## config.mk

```make
export PLATFORM = asap7
export DESIGN_NAME = sc_level_progress_counter
export DESIGN_NICKNAME = d
export VERILOG_FILES = /design/src/rtl/sc_level_progress_counter.sv
export SDC_FILE = /design/constraint.sdc
export NUM_CORES = 1
export LEC_CHECK = 0
export BUFFER_PORTS_ARGS = -buffer_cell BUFx2_ASAP7_75t_R
export CORE_MARGIN = 1.5
export CORE_UTILIZATION = 54
export CORNER = TC
export CTS_CLUSTER_SIZE = 10
export DETAILED_ROUTE_END_ITERATION = 6
export PLACE_DENSITY = 0.76
export SLEW_MARGIN = 20
export SYNTH_ARGS = -nofsm -noshare
export SYNTH_HDL_FRONTEND = slang
export SYNTH_SLANG_ARGS = --single-unit
```

## constraint.sdc

```tcl
# times in ps, capacitances in fF
create_clock -name SC_LEVEL_PROGRESS_CLOCK_50 -period 260 [get_ports SC_LEVEL_PROGRESS_CLOCK_50]
set_input_delay 0 -clock SC_LEVEL_PROGRESS_CLOCK_50 [delete_from_list [all_inputs] [get_ports SC_LEVEL_PROGRESS_CLOCK_50]]
set_output_delay 0 -clock SC_LEVEL_PROGRESS_CLOCK_50 [all_outputs]
set_load 2 [all_outputs]
```

## src/rtl/sc_level_progress_counter.sv

```systemverilog
// sc_level_progress_counter: level and per-level progress producer for the level FSM handshake
// Ports:
//   SC_LEVEL_PROGRESS_CLOCK_50             clock, rising edge
//   SC_LEVEL_PROGRESS_RESET_InHigh         asynchronous active-high reset
//   SC_LEVEL_PROGRESS_Start_In             start button, rising edge starts the game
//   SC_LEVEL_PROGRESS_FrogAdvance_In       frog moved up a row, rising edge counts
//   SC_LEVEL_PROGRESS_FrogDeath_In         level-sensitive progress clear
//   SC_LEVEL_PROGRESS_LevelFinished_In     level complete flag from the level FSM
//   SC_LEVEL_PROGRESS_StartCount_In        1 = counting inhibited
//   SC_LEVEL_PROGRESS_FinishedGame_In      active-low game-over flag (informational only)
//   SC_LEVEL_PROGRESS_CurrentLevel_Out     current level, 0 = no game
//   SC_LEVEL_PROGRESS_LvlProgressCount_Out rows advanced in this level
//   SC_LEVEL_PROGRESS_LevelUp_Out          one-cycle pulse while the level increments
module sc_level_progress_counter #(
    parameter int LEVEL_DATAWIDTH    = 3,
    parameter int PROGRESS_DATAWIDTH = 5,
    parameter int PROGRESS_TARGET    = 20,
    parameter int MAX_LEVEL          = 3,
    parameter int STATE_DATAWIDTH    = 3
) (
    input  logic                          SC_LEVEL_PROGRESS_CLOCK_50,
    input  logic                          SC_LEVEL_PROGRESS_RESET_InHigh,
    input  logic                          SC_LEVEL_PROGRESS_Start_In,
    input  logic                          SC_LEVEL_PROGRESS_FrogAdvance_In,
    input  logic                          SC_LEVEL_PROGRESS_FrogDeath_In,
    input  logic                          SC_LEVEL_PROGRESS_LevelFinished_In,
    input  logic                          SC_LEVEL_PROGRESS_StartCount_In,
    input  logic                          SC_LEVEL_PROGRESS_FinishedGame_In,
    output logic [LEVEL_DATAWIDTH-1:0]    SC_LEVEL_PROGRESS_CurrentLevel_Out,
    output logic [PROGRESS_DATAWIDTH-1:0] SC_LEVEL_PROGRESS_LvlProgressCount_Out,
    output logic                          SC_LEVEL_PROGRESS_LevelUp_Out
);
    localparam logic [STATE_DATAWIDTH-1:0] S_IDLE = STATE_DATAWIDTH'(0);
    localparam logic [STATE_DATAWIDTH-1:0] S_PLAY = STATE_DATAWIDTH'(1);
    localparam logic [STATE_DATAWIDTH-1:0] S_ADV  = STATE_DATAWIDTH'(2);
    localparam logic [STATE_DATAWIDTH-1:0] S_HOLD = STATE_DATAWIDTH'(3);
    localparam logic [STATE_DATAWIDTH-1:0] S_DONE = STATE_DATAWIDTH'(4);
    localparam logic [LEVEL_DATAWIDTH-1:0]    LVL_END = LEVEL_DATAWIDTH'(MAX_LEVEL + 1);
    localparam logic [PROGRESS_DATAWIDTH-1:0] TARGET  = PROGRESS_DATAWIDTH'(PROGRESS_TARGET);

    logic [STATE_DATAWIDTH-1:0]    state_q, state_d;
    logic [LEVEL_DATAWIDTH-1:0]    level_q, level_d, level_inc;
    logic [PROGRESS_DATAWIDTH-1:0] count_q, count_d;
    logic                          levelup_q, levelup_d;
    logic                          start_q, adv_q;
    logic                          start_edge, adv_edge, count_ok;
    logic                          unused_finished_game;

    // Game-over is already implied by the DONE state; the flag is accepted but not needed.
    assign unused_finished_game = SC_LEVEL_PROGRESS_FinishedGame_In;

    assign start_edge = SC_LEVEL_PROGRESS_Start_In & ~start_q;
    assign adv_edge   = SC_LEVEL_PROGRESS_FrogAdvance_In & ~adv_q;
    assign count_ok   = adv_edge & ~SC_LEVEL_PROGRESS_StartCount_In & (count_q < TARGET);
    assign level_inc  = (level_q < LVL_END) ? level_q + LEVEL_DATAWIDTH'(1) : level_q;

    always_ff @(posedge SC_LEVEL_PROGRESS_CLOCK_50 or posedge SC_LEVEL_PROGRESS_RESET_InHigh) begin
        if (SC_LEVEL_PROGRESS_RESET_InHigh) begin
            state_q   <= S_IDLE;
            level_q   <= '0;
            count_q   <= '0;
            levelup_q <= 1'b0;
            start_q   <= 1'b0;
            adv_q     <= 1'b0;
        end else begin
            state_q   <= state_d;
            level_q   <= level_d;
            count_q   <= count_d;
            levelup_q <= levelup_d;
            start_q   <= SC_LEVEL_PROGRESS_Start_In;
            adv_q     <= SC_LEVEL_PROGRESS_FrogAdvance_In;
        end
    end

    always_comb begin
        state_d = S_IDLE;
        case (state_q)
            S_IDLE:  state_d = start_edge ? S_PLAY : S_IDLE;
            S_PLAY:  state_d = SC_LEVEL_PROGRESS_LevelFinished_In ? S_ADV : S_PLAY;
            S_ADV:   state_d = S_HOLD;
            S_HOLD:  state_d = (level_q == LVL_END) ? S_DONE :
                               SC_LEVEL_PROGRESS_LevelFinished_In ? S_HOLD : S_PLAY;
            S_DONE:  state_d = S_DONE;
            default: state_d = S_IDLE;
        endcase
    end

    // Outputs are registered; the ADVANCE values are loaded on the edge that enters
    // ADVANCE so LevelUp is high exactly while the state register holds ADVANCE.
    always_comb begin
        level_d   = '0;
        count_d   = '0;
        levelup_d = 1'b0;
        case (state_q)
            S_IDLE:  level_d = start_edge ? LEVEL_DATAWIDTH'(1) : '0;
            S_PLAY: begin
                level_d   = SC_LEVEL_PROGRESS_LevelFinished_In ? level_inc : level_q;
                levelup_d = SC_LEVEL_PROGRESS_LevelFinished_In;
                count_d   = SC_LEVEL_PROGRESS_LevelFinished_In ? '0 :
                            SC_LEVEL_PROGRESS_FrogDeath_In ? '0 :
                            count_ok ? count_q + PROGRESS_DATAWIDTH'(1) : count_q;
            end
            S_ADV:   level_d = level_q;
            S_HOLD:  level_d = level_q;
            S_DONE:  level_d = LVL_END;
            default: level_d = '0;
        endcase
    end

    assign SC_LEVEL_PROGRESS_CurrentLevel_Out     = level_q;
    assign SC_LEVEL_PROGRESS_LvlProgressCount_Out = count_q;
    assign SC_LEVEL_PROGRESS_LevelUp_Out          = levelup_q;
endmodule

```

### Yosys cells after proc, flatten, opt, wreduce, memory -nomap -nowiden

Cells that the tools add are included.

* equal/unequal tests: 8
* mux-type cells: 13
* bitwise gates (word level): 8
* reduce and logical (&&, ||, !) cells: 3
* add/sub/neg operators: 2
* order comparisons: 2

Operators by type and width (count)
* $mux 5: 4
* $pmux 3 s5: 1
* $pmux 3 s4: 1
* $mux 3: 3
* $eq 3x2->1 const B: 2
* $eq 3x3->1 const B: 2
* $add 5x1->5 const B: 1
* $lt 5x5->1 const B: 1
* $and 1x1->1: 4
* $mux 2: 2
* $ne 2x2->1 const B: 2
* $ne 4x4->1 const B: 1
* $not 1->1: 4
* $add 3x1->3 const B: 1
* $eq 3x1->1 const B: 1
* $logic_not 3->1: 1
* $lt 3x3->1 const B: 1
* $reduce_and 3->1: 1
* $mux 1: 2
* $reduce_or 2->1: 1

* output and inout bits: 9
* input bits: 8
* word-level logic and storage cells: 42
* flip-flop bits (word level): 14

### Logic depth before layout (Yosys ltp)

Gate-level depths: netlist of the first run.

* word-level depth: 8
* gate-level depth with buffers: 5
* depth with buffers taken out: 4

### Least setup slack after synthesis of the first run

OpenSTA, ideal clock, no wires.

* path kind: register -> register
* from: register state_q[1]
* to: register level_q[1] (netlist: SC_LEVEL_PROGRESS_CurrentLevel_Out[1])
* data arrival time: 176.7 ps
* setup slack: 55.0 ps
* required time: 231.6 ps
* stages on the path, launching flop included: 5
* buffers on the path: 0
* path through: DFFASRHQNx1 -> INVx1 -> OA211x2 -> AOI21x1 -> OAI22x1

* cells in the longest elaborated chain, start to end: 4
* elaborated cells on any way between the ends: 11

Ends and longest elaborated chain
* start, declared: RTL line 41 `logic [STATE_DATAWIDTH-1:0] state_q, state_d;`
* start signal, assigned: RTL line 66 `state_q <= state_d;`
* branches (longest 4 deep; another with $pmux 3 s4)
* end signal, assigned: RTL line 67 `level_q <= level_d;`
* end, declared: RTL line 42 `logic [LEVEL_DATAWIDTH-1:0] level_q, level_d, level_inc;`

Parallel ways; which one is timed is not known.
A chain may end at the register's enable or synchronous reset.

### Worst setup path after layout of the first run

* from: register state_q[2]
* to: register count_q[4] (netlist: SC_LEVEL_PROGRESS_LvlProgressCount_Out[4])

* cells in the longest elaborated chain, start to end: 2
* elaborated cells on any way between the ends: 3

Ends and longest elaborated chain
* $eq 3x1->1 *: RTL line 94 `case (state_q)`
* $ne 4x4->1 (no source line) / $mux 5 (equally long branches)
* end signal, assigned: RTL line 68 `count_q <= count_d;`
* end, declared: RTL line 43 `logic [PROGRESS_DATAWIDTH-1:0] count_q, count_d;`

Mark *: on every way between the ends. The rest lies on a longest branch, timed or not.

==> results.md, run 1 <==
- In this run the tool buffered the top-level ports with 15 buffer cells.
- Measured along the y axis, the die boundary spans 7.53 microns.
- The tool flagged a number of max-cap violations equal to 0.
- The M4 demand-to-capacity share in global routing is 0.0115.
- 17 I/O pins were placed.
- Clock skew on the completed layout was measured at 2.32 ps.
- The slack of the critical path is 36.7 ps.
- In this run, synthesis produced a sequential element count of 14.
- The worst setup path is captured at a register.
- Adding up every negative setup slack in the final design gives 0 ps.
- For this run, global-route usage on M3 was measured as 0.0930.
- On the worst path, the slowest cell contributes a delay of a little over 90 ps.
- The repair_antennas step left the layout with diodes totalling 0.
- The global-route wire length before repair is between 300 and 400 microns.
- The largest total area in the synthesized netlist belongs to DFFASRHQNx1.
- The share of total power consumed by net switching is 0.421.
- The floorplan has 16 rows.
- The critical path goes through NAND2x1 > OR4x1 > BUFx2 > AOI21x1.
- The total detailed-routing wirelength is 199 microns.
- The flow ran to the end, and the final reports show no timing, DRC or antenna violations.
- Of the available clock period, the critical path in the final layout requires 0.859.
- In this run the worst path has a maximum fanout of 10.
- The top cell family by delay on the critical path is flip-flops.
- The remaining routing DRC violations is 0.
- Setup violations remaining at the end of the flow were counted as 0.
- The finished layout holds 153 standard cells, fillers aside.
- The leftover overflow at the end of global routing is 0.
- The start-to-end type of the worst setup path is register to register.
- By area the synthesized netlist is led by DFFASRHQNx1 (48%), NAND2x1 (4.7%), OR3x1 (4.7%), OR4x1 (4.6%), INVx1 (4.3%).
- The via count normalized by instance count is 5.40.
- Summing over every cut layer, the via total after detailed routing is 826.
- The number of iterations in the first detailed-routing pass is 2.
- The proportion of netlist area held by the largest area contributor is 0.478.
- The post-route antenna net violation count is 0.
- The clock period could shrink to 223 ps.
- The analysis attributes to net switching a power of 0.0972 mW.
- CTS built an H-tree with a depth of 1.
- The synthesized area is 11.1 sq um.
- TritonCTS created 3 clock buffers.
- In the layout the commonest cells are BUFx2 (32), DFFASRHQNx1 (14), TIEHIx1 (14).
- Data on the critical path arrives at its endpoint at 247 ps.
- The number of sinks on the clock net is 14.
- Routability-driven placement finished with a final weighted congestion of 0.496.
- The area of the die is 56.7 sq um.
- The data required time at the worst endpoint is 284 ps.
- The final layout net count is 131.
- The overall fraction of global-route tracks in use is 0.0459.
- The longest clock path from root to sink contains 2 buffers.
- Across the VDD grid, the largest voltage drop is approximately 6.8 mV.
- The estimated wirelength of the detail-placed design is 149 microns.
- The worst-skew pair later-pin latency is 41 ps.
- The busiest layer in global routing is M2.
- In the global route stage, M2 resource usage came out at 0.0976.
- The largest net degree at the start of global routing is 15.
- The remaining max-slew budget at the tightest pin is 0.654.
- The worst slack at placement is between 40 and 50 ps.
- The largest individual stage delay along the critical path comes from the cell DFFASRHQNx1.
- The CTS tree is done.
- The final worst hold slack is 10.0 ps.
- Of the total power, registers draw 0.384.
- The internal power of the cells is between 0.1 and 0.15 mW.
- The leakage power of the design is 10.1 nW.
- Relative to the synthesized area, the layout overhead comes to 33.3%.
- The average cell area after synthesis is 0.144 sq um.
- The worst setup path is launched from a register.
- The share of the Yosys chip area taken by registers is 0.478.
- Setup repair after global routing left no endpoint under its margin.
- The final hold violation count is 0.
- The share of total power dissipated in combinational logic is 0.483.
- The cell total after placement is 136.
- Of the cells placed in the final design, the portion with a size suffix greater than 1 is 0.405.
- Synthesis handed over a netlist of 77 instances.
- The clock transition time at the flip-flop clock pins of the worst setup and hold paths is 23 ps.
- After detailed routing, the average wire length per cell comes to 1.30 microns.
- Static timing analysis puts the maximum clock frequency at about 4500 MHz.
- In this run the power density over the cells is 15600 nW/um^2.
- For this run, the number of Yosys warnings is 1.
- The number of different library cells used by synthesis comes to 22.
- The number of buffers and inverters on the critical path is 1.
- At the pin with the least slew margin, the transition time is 111 ps.
- The path class of the tightest hold or removal check is input pin to register.
- For this block, the initial DRC count from the detailed router was 32.
- The via count of the first global-routing pass is 850.
- The die is 7.53 microns wide.
- The final-report max-slew violation count was 0.
- After floorplanning, the core was sized to cover 19.4 sq um.
- The number of gates resized after CTS was 0.
- The library cell used most frequently in the layout, excluding fill and tap cells, is BUFx2.
- Of the total power, the clock network draws 0.133.
- The initial utilization of the core area, before any placement, comes to 0.573.
- Clock tree synthesis selected as its root buffer the cell BUFx2.
power by group through the flow:
stage / Clock [mW] / Sequential [mW] / Combinational, mW
finish: 0.0308 / 0.0885 / 0.111
global route: 0.0334 / 0.0905 / 0.117
CTS: 0.0309 / 0.0885 / 0.111
detailed placement: 0 / 0.0900 / 0.107
global placement: 0 / 0.0894 / 0.106
floorplan: 0 / 0.0861 / 0.0929
layout make-up:
class,count,area (sq um)
clock buffer,3,0.219
fill,111,4.58
inverter,15,0.758
multi-input combinational,46,4.84
sequential,14,5.31
tap,32,0.933
tie,14,0.612
timing repair buffer,29,2.11
cells in the mapped netlist (all sizes together):
cell and number:
TIEHI 1, AND3 7, OAI22 2, AOI21 3
BUF 1, AO21 3, XNOR2 1, DFFASRHQN 14
OA211 2, OR4 5, OA21 4, NAND2 6
AND2 3, OR3 6, INV 15, OAI21 3
AND5 1
repair_timing:
| item | 4_1_cts | 5_1_grt |
|---|---|---|
| setup buffers | 0 | 0 |
| hold endpoints to repair | 19 | 1 |
| hold buffers | 13 | 1 |
path summary, 6_finish.rpt:
path | from | end | slack [ps] | depth (start not counted)
worst max-delay path | state_q[2]$_DFF_PP0_ | SC_LEVEL_PROGRESS_LvlProgressCount_Out[4]$_DFFE_PP0P_ | 37 | 4
worst min-delay path | SC_LEVEL_PROGRESS_Start_In | start_q$_DFF_PP0_ | 10 | 4
worst max register to register | state_q[2]$_DFF_PP0_ | SC_LEVEL_PROGRESS_LvlProgressCount_Out[4]$_DFFE_PP0P_ | 37 | 4
worst min register to register | SC_LEVEL_PROGRESS_CurrentLevel_Out[1]$_DFFE_PP0P_ | SC_LEVEL_PROGRESS_CurrentLevel_Out[1]$_DFFE_PP0P_ | 64 | 1
max in group asynchronous | SC_LEVEL_PROGRESS_RESET_InHigh | SC_LEVEL_PROGRESS_CurrentLevel_Out[1]$_DFFE_PP0P_ | 221 | 4
min in group asynchronous | SC_LEVEL_PROGRESS_RESET_InHigh | SC_LEVEL_PROGRESS_LevelUp_Out$_DFF_PP0_ | 14 | 4
per-layer routing:
metal,up-vias,wire length [microns]
M1,334,-
M2,437,76
M3,41,99
M4,14,11
M5,0,11
M6,0,0
M7,-,0
registers in the layout (all words and copies together), names as in the netlist:
signal / cells
SC_LEVEL_PROGRESS_LvlProgressCount_Out: 5
SC_LEVEL_PROGRESS_CurrentLevel_Out: 3
state_q: 3
SC_LEVEL_PROGRESS_LevelUp_Out: 1
adv_q: 1
start_q: 1
cells by family (layout without fill, tap and decap cells):
group / Yosys count / in the layout / share of synthesized area
xor+xnor: 1 / 1 / 0.0158
compound gates: 17 / 17 / 0.171
other cells: 1 / 14 / 0.00394
simple gates: 28 / 28 / 0.250
flops: 14 / 14 / 0.478
buf+inv: 16 / 47 / 0.0815
stage by stage:
step | total power [mW] | area, sq um | utilization
2_1_floorplan | 0.179 | 11.7 | -
3_3_place_gp | 0.196 | 13.5 | 0.700
3_5_place_dp | 0.197 | 13.5 | 0.700
4_1_cts | 0.231 | 14.7 | 0.760
5_1_grt | 0.241 | 14.8 | 0.764
6_report | 0.231 | 14.8 | 0.764
worst reg2reg max path, stage delays in order, from the launching register on:
cell and delay [ps]:
DFFASRHQNx1 93, NAND2x1 37, OR4x1 43, BUFx2 21, AOI21x1 12
Power figures use the tool's default switching activity.
==> run 2: changes to the inputs <==
--- a/config.mk
+++ b/config.mk
@@ -12,6 +12,7 @@
 export CTS_CLUSTER_SIZE = 10
 export DETAILED_ROUTE_END_ITERATION = 6
 export PLACE_DENSITY = 0.76
+export SKIP_LAST_GASP = 1
 export SLEW_MARGIN = 20
 export SYNTH_ARGS = -nofsm -noshare
 export SYNTH_HDL_FRONTEND = slang
==> constraint.sdc (replaced) <==
# times in ps, capacitances in fF
create_clock -name SC_LEVEL_PROGRESS_CLOCK_50 -period 250 [get_ports SC_LEVEL_PROGRESS_CLOCK_50]
set_input_delay 0 -clock SC_LEVEL_PROGRESS_CLOCK_50 [delete_from_list [all_inputs] [get_ports SC_LEVEL_PROGRESS_CLOCK_50]]
set_output_delay 0 -clock SC_LEVEL_PROGRESS_CLOCK_50 [all_outputs]
set_load 2 [all_outputs]
==> run 2 against run 1 <==
Net effect:
- final cell count unchanged
- design area unchanged
- non-clock buffer count unchanged
- sequential share of layout area unchanged
- wire length unchanged
- highest routed layer unchanged
==> results.md, run 2 (same netlist as run 1, synthesis figures left out) <==
- Counting the buffers created by CTS gives 3.
- On the worst path, the slowest cell contributes a delay of 93 ps.
- The finished cells cover 14.8 sq um.
- Final hold analysis gives a worst-case slack of 9.78 ps.
- Across all layers, the routed design uses 865 vias.
- The post-route antenna net violation count is 0.
- The number of resized instances in the post-cts repair step is 0.
- The cell total after placement is 136.
- The top cell types in the final layout, fill and taps aside, are BUFx2 (32), DFFASRHQNx1 (14), TIEHIx1 (14).
- The floorplan core area is 19.4 sq um.
- The worst hold path terminates at start_q$_DFF_PP0_.
- In this run the number of H-tree levels came out at 1.
- The switching power is about 0.10 mW.
- Clock-pin slew was measured on the worst setup and hold paths at 23 ps.
- The endpoint identified for the worst register-to-register timing path is SC_LEVEL_PROGRESS_LvlProgressCount_Out[4]$_DFFE_PP0P_.
- The placed standard-cell area is 13.5 sq um.
- The leftover overflow at the end of global routing is 0.
- The register-to-register setup slack is 24 ps.
- The cell at the root of the clock tree is BUFx2.
- In the final layout, the multi-input gates occupy a little under 5 sq um.
- The tightest min-delay check is of the input pin to register type.
- The share of total power dissipated in sequential elements is 0.384.
- The pre-antenna-repair detailed-routing pass consisted of 4 iterations.
- The first global-routing pass estimated approximately 360 microns of wire.
- Routability-driven placement finished with a final weighted congestion of approximately 0.5.
- The worst register-to-register path begins at state_q[2]$_DFF_PP0_.
- Cell internal power was estimated by the tool at 0.139 mW.
- The number of cells on the worst hold path is 4.
- The via count of the first global-routing pass is 860.
- The final layout net count is 131.
- Compared with the post-synthesis result, the final layout area differs by 33.3%.
- The share of total power dissipated in combinational logic is 0.485.
- The height of the die is 7.53 microns.
- Together, buffers and inverters on the worst path number 1.
- The worst-skew pair later-pin latency is ~40 ps.
- The signal on the critical path passes through NAND2x1 > OR4x1 > BUFx2 > AOI21x1.
- The ratio of total power to cell area is 16200 nW/um^2.
- The arrival time at the worst endpoint is between 200 and 250 ps.
- After the flow finishes, the layout carries non-filler instances totaling 153.
- The share of final-layout standard cells stronger than drive strength 1 is 0.405.
- After legalization and detailed placement, the total HPWL measured between 150 and 200 microns.
- Entering global routing, the biggest net connects 15 pins.
- The worst hold path begins at SC_LEVEL_PROGRESS_Start_In.
- OpenSTA, run right after detailed placement, puts the worst setup slack at around 31 ps.
- Measured against its own limit, the worst slew margin works out to 0.653.
- The remaining routing DRC violations is 0.
- The share of total power consumed by net switching is 0.421.
- The die outline width is 7.53 microns.
- The clock network fraction of design power is 0.131.
- The kind of cell with the highest combined delay along the critical path is flip-flops.
- Setup repair after global routing left no endpoint under its margin.
- Setup violations remaining at the end of the flow were counted as 0.
- The worst-case IR drop observed on VDD is roughly 6.7 mV.
- For this design the top-level I/O count stands at 17.
- The initial core utilization is 0.573.
- Row generation in the floorplan step produced 16 rows.
- Of all nets on the critical path, the largest fanout is 10.
- The final hold violation count was 0.
- The post-CTS setup buffer count is 0.
- The slowest cell on the critical path is DFFASRHQNx1.
- The CTS tree is done.
- The actual slew at the worst max-slew pin is ~110 ps.
- The tool flagged a number of max-cap violations equal to 0.
- After filler insertion, the fill cell instance count of the layout stands at roughly 110.
- Adding up every negative setup slack in the final design gives 0 ps.
- The number of antenna diodes in the final layout is 0.
- The number of buffer cells added on primary ports is 15.
- The sort of element at the start of the critical path is a register.
- Setup slack closes at ~24 ps.
- The endpoint kind of the worst setup timing path is a register.
- The number of buffers on the longest clock path is 2.
- The via count normalized by instance count is between 5 and 6.
- The number of cells on the worst reg-to-reg path is 4.
- For this design the static power due to leakage is 10.1 nW.
- The total detailed-routing wirelength is about 200 microns.
- Across the whole layout, storage elements account for between 5 and 6 sq um.
- At the worst endpoint, the required time is 273 ps.
- The die covers 56.7 sq um.
- For this design, the sink count on the clock tree is 14.
- The flip-flop count of the largest register, all copies and words added is 5.
- The overall fraction of global-route tracks in use is 0.0479.
- The clock arrives with between 2 and 3 ps of skew.
- Leaving out fill and tap cells, the most frequent cell in the layout is BUFx2.
- The final-report max-slew violation count is 0.
- The start-to-end type of the worst setup path is register to register.
- The violation count after the first detailed-route iteration is 32.
- The clock period minus final worst setup slack is 226 ps.
- The design draws 0.240 mW.
- The average wire per standard cell is 1.30 microns.
- The run finished with clean final reports.
- Dividing the final minimum period by the clock period gives 0.904.
- The final standard cell utilization of the core is 0.764.
- The maximum clock frequency is 4420 MHz.
[run 2: cell counts in the layout (fill, tap and decap cells not counted)]
Identical to the previous run, type by type.
[run 2: layout make-up]
class,count,share of cell area
tap,32,0.0631
inverter,15,0.0513
tie,14,0.0414
timing repair buffer,29,0.143
multi-input combinational,46,0.327
clock buffer,3,0.0148
sequential,14,0.359
[run 2: routing by layer]
metal	vias to the layer above	track usage	wire length (microns)
M1	333	-	-
M2	461	0.0904	67
M3	57	0.102	104
M4	14	0.0172	16
M5	0	0.0234	11
M6	0	0	0
M7	-	0	0
[run 2: worst max-delay path by stage]
| stage | from | endpoint | slack (ps) | cells past startpoint |
|---|---|---|---|---|
| detailed placement | state_q[1]$_DFF_PP0_ | SC_LEVEL_PROGRESS_CurrentLevel_Out[1]$_DFFE_PP0P_ | 31 | 4 |
| CTS | state_q[2]$_DFF_PP0_ | SC_LEVEL_PROGRESS_LvlProgressCount_Out[4]$_DFFE_PP0P_ | 27 | 4 |
| global route | state_q[2]$_DFF_PP0_ | SC_LEVEL_PROGRESS_LvlProgressCount_Out[4]$_DFFE_PP0P_ | 15 | 4 |
| finish | state_q[2]$_DFF_PP0_ | SC_LEVEL_PROGRESS_LvlProgressCount_Out[4]$_DFFE_PP0P_ | 24 | 4 |
| floorplan | state_q[1]$_DFF_PP0_ | SC_LEVEL_PROGRESS_CurrentLevel_Out[1]$_DFFE_PP0P_ | 45 | 4 |
| global placement | state_q[1]$_DFF_PP0_ | SC_LEVEL_PROGRESS_CurrentLevel_Out[1]$_DFFE_PP0P_ | 33 | 4 |
[run 2: worst register-to-register path: cells and delay by family, from the launching register on]
family                 cells  stage delay, ps
buffers and inverters      1              21
AND/OR/NAND/NOR            2              81
AO/OA/AOI/OAI              1              12
flip-flops                 1              93
[run 2: power by group through the flow]
| stage | registers [mW] | logic (mW) | clock network [mW] |
|---|---|---|---|
| after floorplan | 0.0896 | 0.0966 | 0 |
| after global placement | 0.0930 | 0.110 | 0 |
| after detailed placement | 0.0935 | 0.111 | 0 |
| after CTS | 0.0919 | 0.116 | 0.0321 |
| after global routing | 0.0940 | 0.122 | 0.0349 |
| final | 0.0922 | 0.116 | 0.0315 |
[run 2: repair_timing]
| action | in CTS | in global routing |
|---|---|---|
| hold buffers | 14 | 0 |
| setup endpoints to repair | 0 | 0 |
| endpoints found under the hold margin | 19 | 0 |
